`src/rtl/game_fsm.sv`:
```
// Game-flow controller: IDLE/PLAYING/FINISH sequencing, distance countdown and
// LFSR-driven spawning/retiring of one coin and one barrier lane for the compositor.
module game_fsm #(
  parameter logic [11:0] START_DISTANCE   = 12'd999,
  parameter int          FRAMES_PER_METER = 4,
  parameter int          SPAWN_PERIOD     = 64,
  parameter int          OBJECT_FRAMES    = 48
) (
  input  logic        i_clk,
  input  logic        i_rst_n,
  input  logic        i_start,
  input  logic        i_frame_tick,
  input  logic        i_coin_hit,
  input  logic        i_barrier_hit,
  input  logic        i_zero_lives,
  output logic [7:0]  o_current_state,
  output logic [11:0] o_remaining_distance,
  output logic [1:0]  o_active_coin,
  output logic [1:0]  o_active_barrier,
  output logic        o_win
);

  typedef enum logic [1:0] {
    S_IDLE    = 2'd0,
    S_PLAYING = 2'd1,
    S_FINISH  = 2'd2
  } state_t;

  localparam logic [15:0] FPM_LAST = 16'(FRAMES_PER_METER - 1);
  localparam logic [15:0] SP_LAST  = 16'(SPAWN_PERIOD - 1);
  localparam logic [15:0] SP_HALF  = 16'(SPAWN_PERIOD / 2);
  localparam logic [15:0] OBJ_LAST = 16'(OBJECT_FRAMES - 1);

  state_t      state_q, state_d;
  logic [3:0]  in_q, prev_q, ev_q, ev_d;   // {barrier_hit, coin_hit, frame, start}
  logic        zl_q;
  logic [15:0] lfsr_q, lfsr_d;
  logic [11:0] dist_q, dist_d;
  logic [15:0] meter_q, meter_d, spawn_q, spawn_d;
  logic [15:0] coin_life_q, coin_life_d, bar_life_q, bar_life_d;
  logic [1:0]  coin_q, coin_d, bar_q, bar_d;
  logic        win_q, win_d;

  logic        start_ev, frame_ev, coin_ev, bar_ev;
  logic [1:0]  bar_lane, coin_lane;
  logic        bar_clear, coin_clear;

  assign start_ev = ev_q[0];
  assign frame_ev = ev_q[1];
  assign coin_ev  = ev_q[2];
  assign bar_ev   = ev_q[3];
  assign ev_d     = in_q & ~prev_q;
  assign lfsr_d   = {lfsr_q[14:0], lfsr_q[15] ^ lfsr_q[13] ^ lfsr_q[12] ^ lfsr_q[10]};

  always_ff @(posedge i_clk or negedge i_rst_n) begin
    if (!i_rst_n) begin
      state_q     <= S_IDLE;
      in_q        <= '0;
      prev_q      <= '0;
      ev_q        <= '0;
      zl_q        <= 1'b0;
      lfsr_q      <= 16'hACE1;
      dist_q      <= START_DISTANCE;
      meter_q     <= '0;
      spawn_q     <= '0;
      coin_life_q <= '0;
      bar_life_q  <= '0;
      coin_q      <= 2'b00;
      bar_q       <= 2'b00;
      win_q       <= 1'b0;
    end else begin
      state_q     <= state_d;
      in_q        <= {i_barrier_hit, i_coin_hit, i_frame_tick, i_start};
      prev_q      <= in_q;
      ev_q        <= ev_d;
      zl_q        <= i_zero_lives;
      lfsr_q      <= lfsr_d;
      dist_q      <= dist_d;
      meter_q     <= meter_d;
      spawn_q     <= spawn_d;
      coin_life_q <= coin_life_d;
      bar_life_q  <= bar_life_d;
      coin_q      <= coin_d;
      bar_q       <= bar_d;
      win_q       <= win_d;
    end
  end

  always_comb begin
    state_d = state_q;
    case (state_q)
      S_IDLE:    if (start_ev) state_d = S_PLAYING;
      S_PLAYING: if (zl_q || dist_q == 12'd0) state_d = S_FINISH;
      S_FINISH:  if (start_ev) state_d = S_IDLE;
      default:   state_d = S_IDLE;
    endcase
  end

  // Coin lane is nudged off the barrier lane so the two never overlap.
  always_comb begin
    bar_lane  = (lfsr_q[1:0] == 2'b00) ? 2'b10 : lfsr_q[1:0];
    coin_lane = bar_lane;
    if (bar_q != 2'b00 && bar_lane == bar_q) begin
      case (bar_lane)
        2'b01:   coin_lane = 2'b10;
        2'b10:   coin_lane = 2'b11;
        default: coin_lane = 2'b01;
      endcase
    end
  end

  always_comb begin
    dist_d      = dist_q;
    meter_d     = meter_q;
    spawn_d     = spawn_q;
    coin_life_d = coin_life_q;
    bar_life_d  = bar_life_q;
    coin_d      = coin_q;
    bar_d       = bar_q;
    win_d       = win_q;
    bar_clear   = bar_ev  || (frame_ev && bar_q  != 2'b00 && bar_life_q  == OBJ_LAST);
    coin_clear  = coin_ev || (frame_ev && coin_q != 2'b00 && coin_life_q == OBJ_LAST);
    case (state_q)
      S_IDLE: begin
        win_d = 1'b0;
        if (state_d == S_PLAYING) begin
          dist_d      = START_DISTANCE;
          meter_d     = '0;
          spawn_d     = '0;
          coin_life_d = '0;
          bar_life_d  = '0;
          coin_d      = 2'b00;
          bar_d       = 2'b00;
        end
      end
      S_PLAYING: begin
        if (state_d == S_FINISH) begin
          coin_d = 2'b00;
          bar_d  = 2'b00;
          win_d  = ~zl_q;
        end else begin
          if (frame_ev) begin
            if (meter_q == FPM_LAST) begin
              meter_d = '0;
              if (dist_q != 12'd0) dist_d = dist_q - 12'd1;
            end else begin
              meter_d = meter_q + 16'd1;
            end
            spawn_d = (spawn_q == SP_LAST) ? 16'd0 : spawn_q + 16'd1;
            if (bar_q  != 2'b00) bar_life_d  = bar_life_q + 16'd1;
            if (coin_q != 2'b00) coin_life_d = coin_life_q + 16'd1;
          end
          // A clear in the same cycle suppresses the spawn; nothing is deferred.
          if (bar_clear) begin
            bar_d = 2'b00;
          end else if (frame_ev && spawn_q == 16'd0 && bar_q == 2'b00) begin
            bar_d      = bar_lane;
            bar_life_d = '0;
          end
          if (coin_clear) begin
            coin_d = 2'b00;
          end else if (frame_ev && spawn_q == SP_HALF && coin_q == 2'b00) begin
            coin_d      = coin_lane;
            coin_life_d = '0;
          end
        end
      end
      S_FINISH: begin
        coin_d = 2'b00;
        bar_d  = 2'b00;
        if (state_d == S_IDLE) win_d = 1'b0;
      end
      default: begin
        coin_d = 2'b00;
        bar_d  = 2'b00;
        win_d  = 1'b0;
      end
    endcase
  end

  assign o_current_state      = {6'b000000, state_q};
  assign o_remaining_distance = dist_q;
  assign o_active_coin        = coin_q;
  assign o_active_barrier     = bar_q;
  assign o_win                = win_q;

endmodule

```
`config.mk`:
```
export PLATFORM = ihp-sg13g2
export DESIGN_NAME = game_fsm
export DESIGN_NICKNAME = d
export VERILOG_FILES = /design/src/rtl/game_fsm.sv
export SDC_FILE = /design/constraint.sdc
export NUM_CORES = 1
export LEC_CHECK = 0
export BUFFER_PORTS_ARGS = -buffer_cell sg13g2_buf_2
export CAP_MARGIN = 20
export CORE_MARGIN = 35
export CORE_UTILIZATION = 40
export DETAILED_ROUTE_END_ITERATION = 8
export PLACE_DENSITY_LB_ADDON = 0.25
export SLEW_MARGIN = 10
export SYNTH_ARGS = -nofsm -noshare
export SYNTH_HDL_FRONTEND = slang
export SYNTH_SLANG_ARGS = --single-unit
```
`constraint.sdc`:
```
create_clock -name i_clk -period 3.3 [get_ports i_clk]
set_input_delay 0 -clock i_clk [delete_from_list [all_inputs] [get_ports i_clk]]
set_output_delay 0 -clock i_clk [all_outputs]
set_load 0.01 [all_outputs]
```
==> results of run 1 <==
[registers in the layout, indices dropped and copies added, names as in the netlist]
name                  flops
zl_q                      1
in_q                      4
meter_q                  16
spawn_q                  16
o_active_barrier          2
prev_q                    4
coin_life_q              16
lfsr_q                   16
o_active_coin             2
o_win                     1
ev_q                      4
o_remaining_distance     12
state_q                   2
bar_life_q               16
[worst paths after layout]
| check | startpoint | end | slack, ns | cells after the start |
|---|---|---|---|---|
| worst max-delay path | o_remaining_distance[1] | bar_life_q[13] | 1.34 | 10 |
| worst min-delay path | i_barrier_hit | in_q[3] | 0.16 | 2 |
| worst max register to register | o_remaining_distance[1] | bar_life_q[13] | 1.34 | 10 |
| worst min register to register | lfsr_q[2] | lfsr_q[3] | 0.20 | 0 |
| max in group asynchronous | i_rst_n | spawn_q[14] | 2.08 | 6 |
| min in group asynchronous | i_rst_n | coin_life_q[7] | 0.27 | 2 |
[final cells by class]
class	count	area, µm²	area share
multi-input combinational	406	3980	0.359
timing repair buffer	71	615	0.0555
inverter	40	220	0.0198
tie	6	43.5	0.00393
clock buffer	17	749	0.0676
sequential	112	5490	0.495
[cells in the mapped netlist (2+ instances only)]
| master | instances | area [µm²] |
|---|---|---|
| and4_1 | 6 | 87.1 |
| a21oi_1 | 39 | 354 |
| and2_1 | 12 | 109 |
| nand2_1 | 50 | 363 |
| xnor2_1 | 12 | 174 |
| a21o_1 | 14 | 178 |
| or2_1 | 3 | 27.2 |
| dfrbpq_1 | 112 | 5490 |
| or3_1 | 3 | 38.1 |
| nand2b_1 | 9 | 81.6 |
| nand3_1 | 19 | 172 |
| nand3b_1 | 6 | 76.2 |
| buf_1 | 18 | 131 |
| a21oi_2 | 2 | 29.0 |
| and3_1 | 5 | 63.5 |
| xor2_1 | 20 | 290 |
| mux2_1 | 3 | 54.4 |
| nor3_1 | 21 | 191 |
| nor2b_1 | 7 | 63.5 |
| nor2_2 | 4 | 43.5 |
| or4_2 | 2 | 32.7 |
| buf_4 | 4 | 58.1 |
| nand4_1 | 28 | 305 |
| a22oi_1 | 2 | 21.7 |
| buf_2 | 7 | 63.5 |
| inv_1 | 39 | 212 |
| nor4_1 | 20 | 218 |
| buf_8 | 8 | 189 |
| nor2_1 | 58 | 421 |
| o21ai_1 | 56 | 508 |
[worst register-to-register path, delay by kind of cell, from the launching register on]
family	cells	stage delay, ns
buffers and inverters	4	0.80
DFF	1	0.23
and+or+nand+nor	3	0.49
AOI/OAI and AO/OA	3	0.31
[through the flow]
step / hold WS, ns / util
final: 0.159 / 0.449
after floorplan: 0.0322 / -
after global placement: 0.0930 / 0.415
after CTS: 0.143 / 0.449
after global routing: 0.116 / 0.449
after detailed placement: 0.0920 / 0.415
[logic make-up after synthesis]
kind of cell | after synthesis
and+or+nand+nor | 257
AOI/OAI and AO/OA | 114
DFF | 112
buffers and inverters | 78
xor gates and xnor gates | 32
muxes | 3
other | 1
[power by group]
part / total, mW / switching, mW / internal (mW)
logic: 0.345 / 0.239 / 0.106
registers: 1.90 / 0.0303 / 1.87
clock network: 1.10 / 0.374 / 0.726
total: 3.35 / 0.643 / 2.71
[routing by layer]
layer   routed length, µm  vias up
Metal5                  0        -
Metal4                325        0
Metal3               7720       70
Metal2               9070     2009
Metal1                  -     2241
[what timing repair did]
action | in CTS | in global routing
hold endpoints to repair | 7 | 0
setup buffers | 0 | 0
hold buffers | 6 | 0
setup endpoints to repair | 0 | 0
==> key figures, run 1 <==
Yosys
  • Top FF cell, synth: dfrbpq_1
  • Post-synthesis xor/xnor area fraction: 0.0456
  • Number of synthesized register bits: 112
  • Synth unique cells: 38
  • Cells after synthesis: 597
  • Complex-gate fraction of the synthesized area: 0.109
  • Mux cell area share after synthesis: 0.00535
  • Simple-gate share of the synthesized area: 0.231
  • Yosys warns: 1
  • Main combinational cell family by area after synthesis: simple AND/OR/NAND/NOR gates
  • Sequential area share after synthesis: 0.539
  • Syn Std Cell Area: 10200 µm²
  • Syn Area/Cell: 17.0 µm²

Power and ir drop
  • Pwr Density: 302 nW/µm²
  • Max VDD drop: 4750 µV
  • Leakage power: 910 nW
  • Tot Pwr: 3.35 mW

Timing
  • Slew headroom: 0.829
  • Minimum clock period: 1.96 ns
  • Setup-failing EPs final: 0
  • RSZ-0062 raised after global routing: false
  • Worst Clk Skew: 0.0162 ns
  • Max-fanout violation count: 1
  • Max Freq: 510 MHz
  • Period utilization: 0.594
  • Sum Neg Setup Slack: 0 ns
  • Hold Vio Cnt, Final: 0
  • Post-route worst setup slack: 1.34 ns
  • Fin. max-slew vios: 0
  • Worst-Margin Slew: 0.430 ns

GRT
  • Metal4 Use GR: 0.0000827
  • Metal2 Usage GRT: 0.108
  • Initial antenna violation count: 0
  • Total track usage: 0.0445
  • GRT overflow: 0
  • Largest net degree at the start of global routing: 17
  • First-pass GRT wire length: 27.7 mm
  • Grt Metal3 use: 0.0732
  • Busiest grt layer: Metal2
  • Number of global-route vias before repair: 4384

Critical path
  • Max stage delay cell, worst path: dfrbpq_1
  • CP Launch Type: flip-flop
  • CP Cell Sequence: nand3_1 -> nor4_2 -> a21oi_2 -> nor2_2 -> buf_1 -> buf_1 -> buf_1 -> buf_1 -> a21oi_1 -> o21ai_1
  • CP delay by family, top: buffers and inverters
  • Worst EP required: 3.47 ns
  • Critical Path AT: 2.13 ns
  • CP peak stage delay: 0.23 ns
  • Most used cell, CP: buf_1
  • Crit Path Class: flip-flop to flip-flop
  • CP max FO: 8
  • Crit path capture type: flip-flop
  • CP bufs+invs: 4

Floorplanning
  • Core Box Area: 24700 µm²
  • Cell Rows: 41
  • Die area: 52700 µm²
  • Initial Util: 0.412
  • I/O pin cnt: 32
  • Die X: 230 µm
  • DIE HEIGHT: 230 µm
  • # Taps: 0

Routing
  • Avg WL per Cell: 26.3 µm
  • First-pass DRT Iterations: 4
  • Drc violations: 0
  • Post-detailed-route via-to-cell ratio: 6.63
  • Initial drt markers: 181
  • Routed Antenna Nets: 0
  • Wirelength, routed: 17.1 mm
  • Vias post-DR: 4320

CTS
  • Latest clock arrival within the worst-skew pair: 0.31 ns
  • PostCTS Resize Cnt: 0
  • Root Driver: buf_8
  • TritonCTS buffer count: 17
  • CTS tree: done
  • Clk slew on worst S/H paths: 0.03 ns
  • Maximum root-to-sink buffer count: 2
  • H-tree depth: 4
  • Clk sinks: 112

Placed design
  • Dpl cell area: 10200 µm²
  • IO Port Bufs: 25
  • Inst Count DP: 629
  • HPWL reported at the end of detailed placement: 13.0 mm
  • Gpl congestion: 0.492
  • Post-place setup slack: 1.41 ns

Outcome
  • Failing checks: max-fanout violations
  • Status: finished with violations

Final layout
  • Layout area overhead: 8.99%
  • Fin area: 11100 µm²
  • N_diodes: 0
  • Nets: 661
  • Fin cells: 652
  • Commonest non-fill, non-tap cell in the layout: dfrbpq_1
  • Fill count: 1452
  • Share of layout cells above drive strength 1: 0.0844
  • Commonest cells after routing, fill and taps aside: 112 x dfrbpq_1, 58 x nor2_1, 56 x o21ai_1

Flow run
  • Max-cap violations: 0

Worst hold path
  • HP Class: input port to flip-flop
(Power assumes the default switching activity.)
==> run 2: changes to the inputs <==
- ABC_AREA: default -> 1
- clock period: 3.3 -> 1.7 ns (I/O delays scaled with it)
==> run 2 against run 1 <==
Net effect:
- the flow still finishes with violations (max-fanout violations)
- sequential power grew 100%
- clock skew shrank 0.0089 ns
- sequential share of layout area fell by 2.7 points
- cell count increased by 8.6%
- first-iteration DRC count is 5.0% lower
- critical endpoint is now bar_life_q[15]
==> key figures, run 2 <==
Outcome
  • Status: finished with violations
  • Failing checks: max-fanout violations

Routing
  • Post-detailed-route via-to-cell ratio: 6.03 (-9.1%)
  • First-pass DRT Iterations: 4 (unchanged)
  • Routed Antenna Nets: 0 (unchanged)
  • Wirelength, routed: 17.1 mm (about the same)
  • Vias post-DR: 4266 (-1.3%)
  • Drc violations: 0 (unchanged)
  • Initial drt markers: 172 (-5.0%)
  • Avg WL per Cell: 24.2 µm (-7.8%)

Final layout
  • Commonest cells after routing, fill and taps aside: 104 x dfrbpq_1, 76 x buf_1, 67 x inv_1
  • Share of layout cells above drive strength 1: 0.264 (+0.180)
  • Fin cells: 708 (+8.6%)
  • Layout area overhead: 24.7%
  • Nets: 717 (+8.5%)
  • Commonest non-fill, non-tap cell in the layout: dfrbpq_1
  • Fin util: 0.521 (+0.0719)
  • N_diodes: 0 (unchanged)
  • Fin area: 11800 µm² (+6.0%)

Yosys
  • Syn Std Cell Area: 9430 µm² (-7.3%)
  • Synth unique cells: 37 (-2.6%)
  • Number of synthesized register bits: 112 (unchanged)
  • Most frequent cell after synthesis: dfrbpq_1
  • Cells after synthesis: 573 (-4.0%)
  • Syn Area/Cell: 16.5 µm² (-3.4%)
  • Yosys warns: 1 (unchanged)
  • Post-synth top cells: 112 x dfrbpq_1, 72 x inv_1, 70 x nor2_1
  • Synth top area share: 0.582 (+0.0426)
  • Sequential area share after synthesis: 0.582 (+0.0426)
  • Cell taking the most area after synthesis: dfrbpq_1
  • Top cells by area, synth: dfrbpq_1 58%, nor2_1 5.4%, a21oi_1 4.7%
  • Top FF cell, synth: dfrbpq_1

Critical path
  • CP max FO: 7 (-1)
  • Critical Path AT: 1.86 ns (-0.27 ns)
  • CP Launch Type: flip-flop
  • R2R Setup Slk: 0.03 ns (-1.31 ns)
  • Worst Reg2Reg Path Length in Cells: 13 (+3)
  • Reg-to-Reg End: bar_life_q[15]
  • Crit Path Class: flip-flop to flip-flop
  • Worst EP required: 1.89 ns (-1.58 ns)
  • R2r startpoint: ev_q[1]
  • Crit path capture type: flip-flop

Placed design
  • HPWL reported at the end of detailed placement: 12.0 mm (-7.5%)
  • Dpl cell area: 10000 µm² (-2.4%)
  • IO Port Bufs: 25 (unchanged)
  • Gpl congestion: 0.503 (+2.2%)
  • Inst Count DP: 646 (+2.7%)
  • Post-place setup slack: -0.0295 ns (-1.44 ns)

Timing
  • Max Freq: 598 MHz (+17%)
  • Sum Neg Setup Slack: 0 ns (unchanged)
  • RSZ-0062 raised after global routing: true
  • Period utilization: 0.984 (+0.389)
  • Setup-failing EPs final: 0 (unchanged)
  • Worst-Margin Slew: 0.254 ns (-0.176 ns)
  • Worst hold margin: 0.163 ns (+0.00462 ns)
  • Minimum clock period: 1.67 ns (-0.290 ns)
  • Max-fanout violation count: 1 (unchanged)
  • Fin. max-slew vios: 0 (unchanged)
  • Hold Vio Cnt, Final: 0 (unchanged)
  • Slew headroom: 0.899 (+0.0700)
  • Post-route worst setup slack: 0.0278 ns (-1.31 ns)
  • Worst Clk Skew: 0.00732 ns (-0.00892 ns)

GRT
  • GRT overflow: 0 (unchanged)
  • First-pass GRT wire length: 26.1 mm (-5.6%)
  • Total track usage: 0.0433 (-0.00125)
  • Largest net degree at the start of global routing: 17 (unchanged)
  • Number of global-route vias before repair: 4315 (-1.6%)
  • Initial antenna violation count: 0 (unchanged)

CTS
  • CTS tree: done
  • Latest clock arrival within the worst-skew pair: 0.30 ns (about the same)
  • TritonCTS buffer count: 17 (unchanged)
  • Clk sinks: 112 (unchanged)
  • H-tree depth: 4 (unchanged)
  • Maximum root-to-sink buffer count: 2 (unchanged)
  • Clk slew on worst S/H paths: 0.03 ns (about the same)
  • Root Driver: buf_8

Power and ir drop
  • Leakage power: 744 nW (-18%)
  • Pwr Density: 608 nW/µm² (+100%)
  • Max VDD drop: 13500 µV (+180%)
  • Tot Pwr: 7.15 mW (+110%)

Worst hold path
  • Hold worst-path end: zl_q
  • HP Class: input port to flip-flop
  • Worst hold path startpoint: i_zero_lives
  • Hold path depth: 2 (unchanged)

Floorplanning
  • DIE HEIGHT: 224 µm (-2.6%)
  • Core Box Area: 22600 µm² (-8.6%)
  • Die area: 50000 µm² (-5.1%)
  • # Taps: 0 (unchanged)
  • Cell Rows: 39 (-4.9%)
  • Die X: 224 µm (-2.6%)
  • I/O pin cnt: 32 (unchanged)
  • Initial Util: 0.418 (+0.00575)

Flow run
  • Max-cap violations: 0 (unchanged)
==> run 2: cell types whose count changed in the layout (fill, tap and decap cells not counted), moves of 10 or more <==
| cell | delta |
|---|---|
| nor4_1 | -10 |
| nand2_1 | -13 |
| nor3_2 | +18 |
| nor2_2 | +24 |
| nand2_2 | +31 |
| and2_1 | -10 |
| xor2_1 | -19 |
| nand4_1 | -19 |
| a21o_1 | -13 |
| buf_1 | +36 |
| buf_8 | +16 |
| a21oi_2 | +12 |
| inv_1 | +28 |
| o21ai_1 | -26 |
==> run 2: kinds of logic (layout without fill, tap and decap cells) <==
| logic type | Yosys count | in the layout | synth area share |
|---|---|---|---|
| simple gates | 267 | 267 | 0.250 |
| flops | 112 | 112 | 0.582 |
| buf+inv | 97 | 227 | 0.0660 |
| compound gates | 87 | 87 | 0.0866 |
| xor+xnor | 7 | 7 | 0.0108 |
| mux | 2 | 2 | 0.00385 |
| other cells | 1 | 6 | 0.000770 |
==> run 2: worst max-delay path by stage <==
| stage | startpoint | endpoint | cells after the start |
|---|---|---|---|
| after floorplan | o_active_barrier[1] | bar_life_q[15] | 13 |
| after global placement | o_remaining_distance[1] | bar_life_q[6] | 18 |
| after detailed placement | o_remaining_distance[1] | bar_life_q[6] | 18 |
| after CTS | o_remaining_distance[1] | bar_life_q[6] | 18 |
| after global routing | o_remaining_distance[0] | o_remaining_distance[1] | 18 |
| final | ev_q[1] | bar_life_q[15] | 13 |
==> run 2: timing repair <==
item / CTS / global route
hold buffers: 6 / 0
setup buffers: 1 / 38
setup endpoints to repair: 11 / 76
pin swaps: 0 / 51
resized for setup: 3 / 121
hold endpoints to repair: 6 / 0
gates cloned: 0 / 0
==> run 2: layout make-up <==
type / instances / area [µm²]
clock buffer: 17 / 749
fill: 1281 / 10800
inverter: 79 / 492
multi-input combinational: 363 / 3640
sequential: 112 / 5500
tie: 6 / 43.5
timing repair buffer: 131 / 1330
==> run 2: routing by layer <==
layer   global-route usage  routed length, µm  share of wire
Metal4                   0                454          0.026
Metal2               0.102               9000           0.53
Metal5                   0                  0              0
Metal3              0.0737               7680           0.45
==> run 2: where the power goes <==
group	total, mW	internal, mW	switching [mW]
Clock	2.15	1.41	0.738
Sequential	3.83	3.75	0.0799
Combinational	1.17	0.504	0.664
==> run 2: worst max-delay path, cell delays in order (launching register included) <==
cell and delay [ns]:
dfrbpq_2 0.21, inv_8 0.04, nor3_2 0.13, nand3_1 0.15, nor3_2 0.13, nand3_1 0.13
nor3_2 0.15, nand3_1 0.14, nor3_2 0.14, nand3_1 0.15, nand2_2 0.06, nand2_2 0.05
nand2_2 0.04, nand2_2 0.04
==> run 3: changes to the inputs <==
- ABC_CLOCK_PERIOD_IN_PS: default -> 1750
- CTS_CLUSTER_DIAMETER: default -> 120
- clock period: 1.7 -> 1.75 ns (I/O delays scaled with it)
==> run 3 against run 2 <==
Net effect:
- the flow finishes with violations (max-fanout violations, negative setup slack)
- combinational power rose by 10%
- sequential cell count is the same
- via count rose by 0.63%
- die area unchanged
- routed wire length decreased by 0.43%
- register-to-register slack worse by 0.05 ns
- clock-buffer cell count unchanged
- global-route usage fell by 0.098 points
- sequential power fell by 3%
- hold slack worse by 0.0043 ns
- total power is 1.1% lower
- critical path type unchanged
- largest cell class unchanged
- largest power group unchanged
==> key figures, run 3 (synthesized netlist as in run 2, its figures left out) <==
Placed design
  • Gpl congestion: 0.505 (+0.48%)
  • HPWL reported at the end of detailed placement: 11.9 mm (-0.79%)
  • Dpl cell area: 9950 µm² (-0.54%)
  • IO Port Bufs: 25 (unchanged)

Final layout
  • Share of layout cells above drive strength 1: 0.290 (+0.0254)
  • Commonest non-fill, non-tap cell in the layout: dfrbpq_1
  • Commonest cells after routing, fill and taps aside: 107 x dfrbpq_1, 81 x buf_1, 66 x inv_1
  • N_diodes: 0 (unchanged)
  • Nets: 724 (+0.98%)
  • Layout area overhead: 28.9%
  • Fin area: 12200 µm² (+3.4%)

Routing
  • Avg WL per Cell: 23.9 µm (-1.4%)
  • Drc violations: 0 (unchanged)
  • Wirelength, routed: 17.1 mm (-0.43%)
  • Initial drt markers: 179 (+4.1%)
  • Post-detailed-route via-to-cell ratio: 6.00 (-0.35%)
  • Vias post-DR: 4293 (+0.63%)
  • First-pass DRT Iterations: 4 (unchanged)
  • Routed Antenna Nets: 0 (unchanged)

Power and ir drop
  • Leakage power: 741 nW (-0.42%)
  • Tot Pwr: 7.07 mW (-1.1%)
  • Pwr Density: 582 nW/µm² (-4.3%)
  • Max VDD drop: 7510 µV (-44%)

Floorplanning
  • # Taps: 0 (unchanged)
  • DIE HEIGHT: 224 µm (unchanged)
  • Die area: 50000 µm² (unchanged)
  • Cell Rows: 39 (unchanged)
  • Die X: 224 µm (unchanged)
  • Core Box Area: 22600 µm² (unchanged)
  • I/O pin cnt: 32 (unchanged)
  • Initial Util: 0.418 (unchanged)

GRT
  • Total track usage: 0.0423 (-0.000977)
  • Initial antenna violation count: 0 (unchanged)
  • Largest net degree at the start of global routing: 17 (unchanged)
  • Number of global-route vias before repair: 4123 (-4.4%)
  • First-pass GRT wire length: 25.4 mm (-2.8%)
  • GRT overflow: 0 (unchanged)

Timing
  • Setup-failing EPs final: 1 (+1)
  • Max Freq: 565 MHz (-5.5%)
  • Worst-Margin Slew: 0.251 ns (-0.00334 ns)
  • Max-fanout violation count: 1 (unchanged)
  • Period utilization: 1.01 (+0.0273)
  • Slew headroom: 0.900 (+0.00133)
  • RSZ-0062 raised after global routing: true
  • Minimum clock period: 1.77 ns (+0.0970 ns)
  • Hold Vio Cnt, Final: 0 (unchanged)
  • Post-route worst setup slack: -0.0192 ns (-0.0470 ns)
  • Fin. max-slew vios: 0 (unchanged)
  • Worst Clk Skew: 0.0122 ns (+0.00490 ns)

Critical path
  • Worst Reg2Reg Path Length in Cells: 22 (+9)
  • CP Launch Type: flip-flop
  • Worst EP required: 1.93 ns (+0.04 ns)
  • Crit path capture type: flip-flop
  • CP max FO: 3 (-4)
  • Crit Path Class: flip-flop to flip-flop
  • Critical Path AT: 1.95 ns (+0.09 ns)

CTS
  • Clk slew on worst S/H paths: 0.03 ns (about the same)
  • Root Driver: buf_8
  • H-tree depth: 4 (unchanged)
  • Latest clock arrival within the worst-skew pair: 0.30 ns (about the same)
  • Maximum root-to-sink buffer count: 2 (unchanged)
  • CTS tree: done
  • TritonCTS buffer count: 17 (unchanged)
  • Clk sinks: 112 (unchanged)

Worst hold path
  • Hold path depth: 2 (unchanged)
  • HP Class: input port to flip-flop

Outcome
  • Failing checks: max-fanout violations, negative setup slack
  • Status: finished with violations

Flow run
  • Max-cap violations: 0 (unchanged)
-- run 3: cell types whose count changed in the layout (fill, tap and decap cells not counted), sizes merged --
cell / previous run / this run
buf: 142 / 149
-- run 3: path summary, 6_finish.rpt --
| check | start | endpoint | slack, ns |
|---|---|---|---|
| setup / recovery | o_remaining_distance[0] | o_remaining_distance[4] | -0.02 |
| hold / removal | i_zero_lives | zl_q | 0.16 |
| setup reg to reg | o_remaining_distance[0] | o_remaining_distance[4] | -0.02 |
| hold reg to reg | lfsr_q[8] | lfsr_q[9] | 0.20 |
| max in group asynchronous | i_rst_n | state_q[0] | 0.90 |
| min in group asynchronous | i_rst_n | bar_life_q[14] | 0.31 |
-- run 3: per-stage QoR --
step	util	setup WS (ns)	cells	hold slack (ns)	TNS, ns
global placement	0.441	0.0317	639	0.0927	0
CTS	0.479	0.0000555	662	0.139	0
finish	0.539	-0.0192	715	0.159	-0.0192
global route	0.539	-0.144	715	0.136	-5.00
floorplan	-	0.175	578	0.0322	0
detailed placement	0.441	-0.0225	639	0.0917	-0.0765
-- run 3: timing repair --
item / CTS / global route
hold buffers: 6 / 0
endpoints found under the setup margin: 8 / 77
setup buffers: 0 / 53
pin swaps: 0 / 57
endpoints found under the hold margin: 6 / 0
resized for setup: 4 / 150
-- run 3: metal layers --
metal / track usage / vias to the layer above / wire, µm
Metal5: 0 / - / 0
Metal3: 0.0727 / 48 / 7580
Metal2: 0.0991 / 1981 / 9310
Metal4: 0 / 0 / 170
Metal1: - / 2264 / -
-- run 3: power by group --
| part | total, mW | internal, mW | switching, mW |
|---|---|---|---|
| logic | 1.29 | 0.613 | 0.676 |
| clock network | 2.07 | 1.37 | 0.697 |
| registers | 3.72 | 3.64 | 0.0794 |
| total | 7.07 | 5.62 | 1.45 |
-- run 3: layout make-up --
| cell class | instances | area, µm² |
|---|---|---|
| clock buffers | 17 | 749 |
| fillers | 1192 | 10400 |
| inverters | 79 | 510 |
| multi-input cells | 363 | 3750 |
| flip-flops and latches | 112 | 5500 |
| tie cells | 6 | 43.5 |
| repair buffers | 138 | 1610 |
-- run 3: critical path: stages (launching register included) --
cell and delay, ns:
dfrbpq_2 0.19, nand2_2 0.06, nor2_2 0.07, nand2_2 0.07, buf_1 0.08, buf_1 0.06
buf_1 0.06, buf_1 0.07, buf_1 0.07, buf_1 0.07, buf_1 0.06, buf_1 0.07
buf_1 0.06, buf_1 0.06, buf_1 0.06, buf_1 0.06, buf_1 0.06, buf_1 0.07
buf_1 0.06, buf_1 0.06, buf_1 0.07, a21oi_1 0.08, o21ai_1 0.06
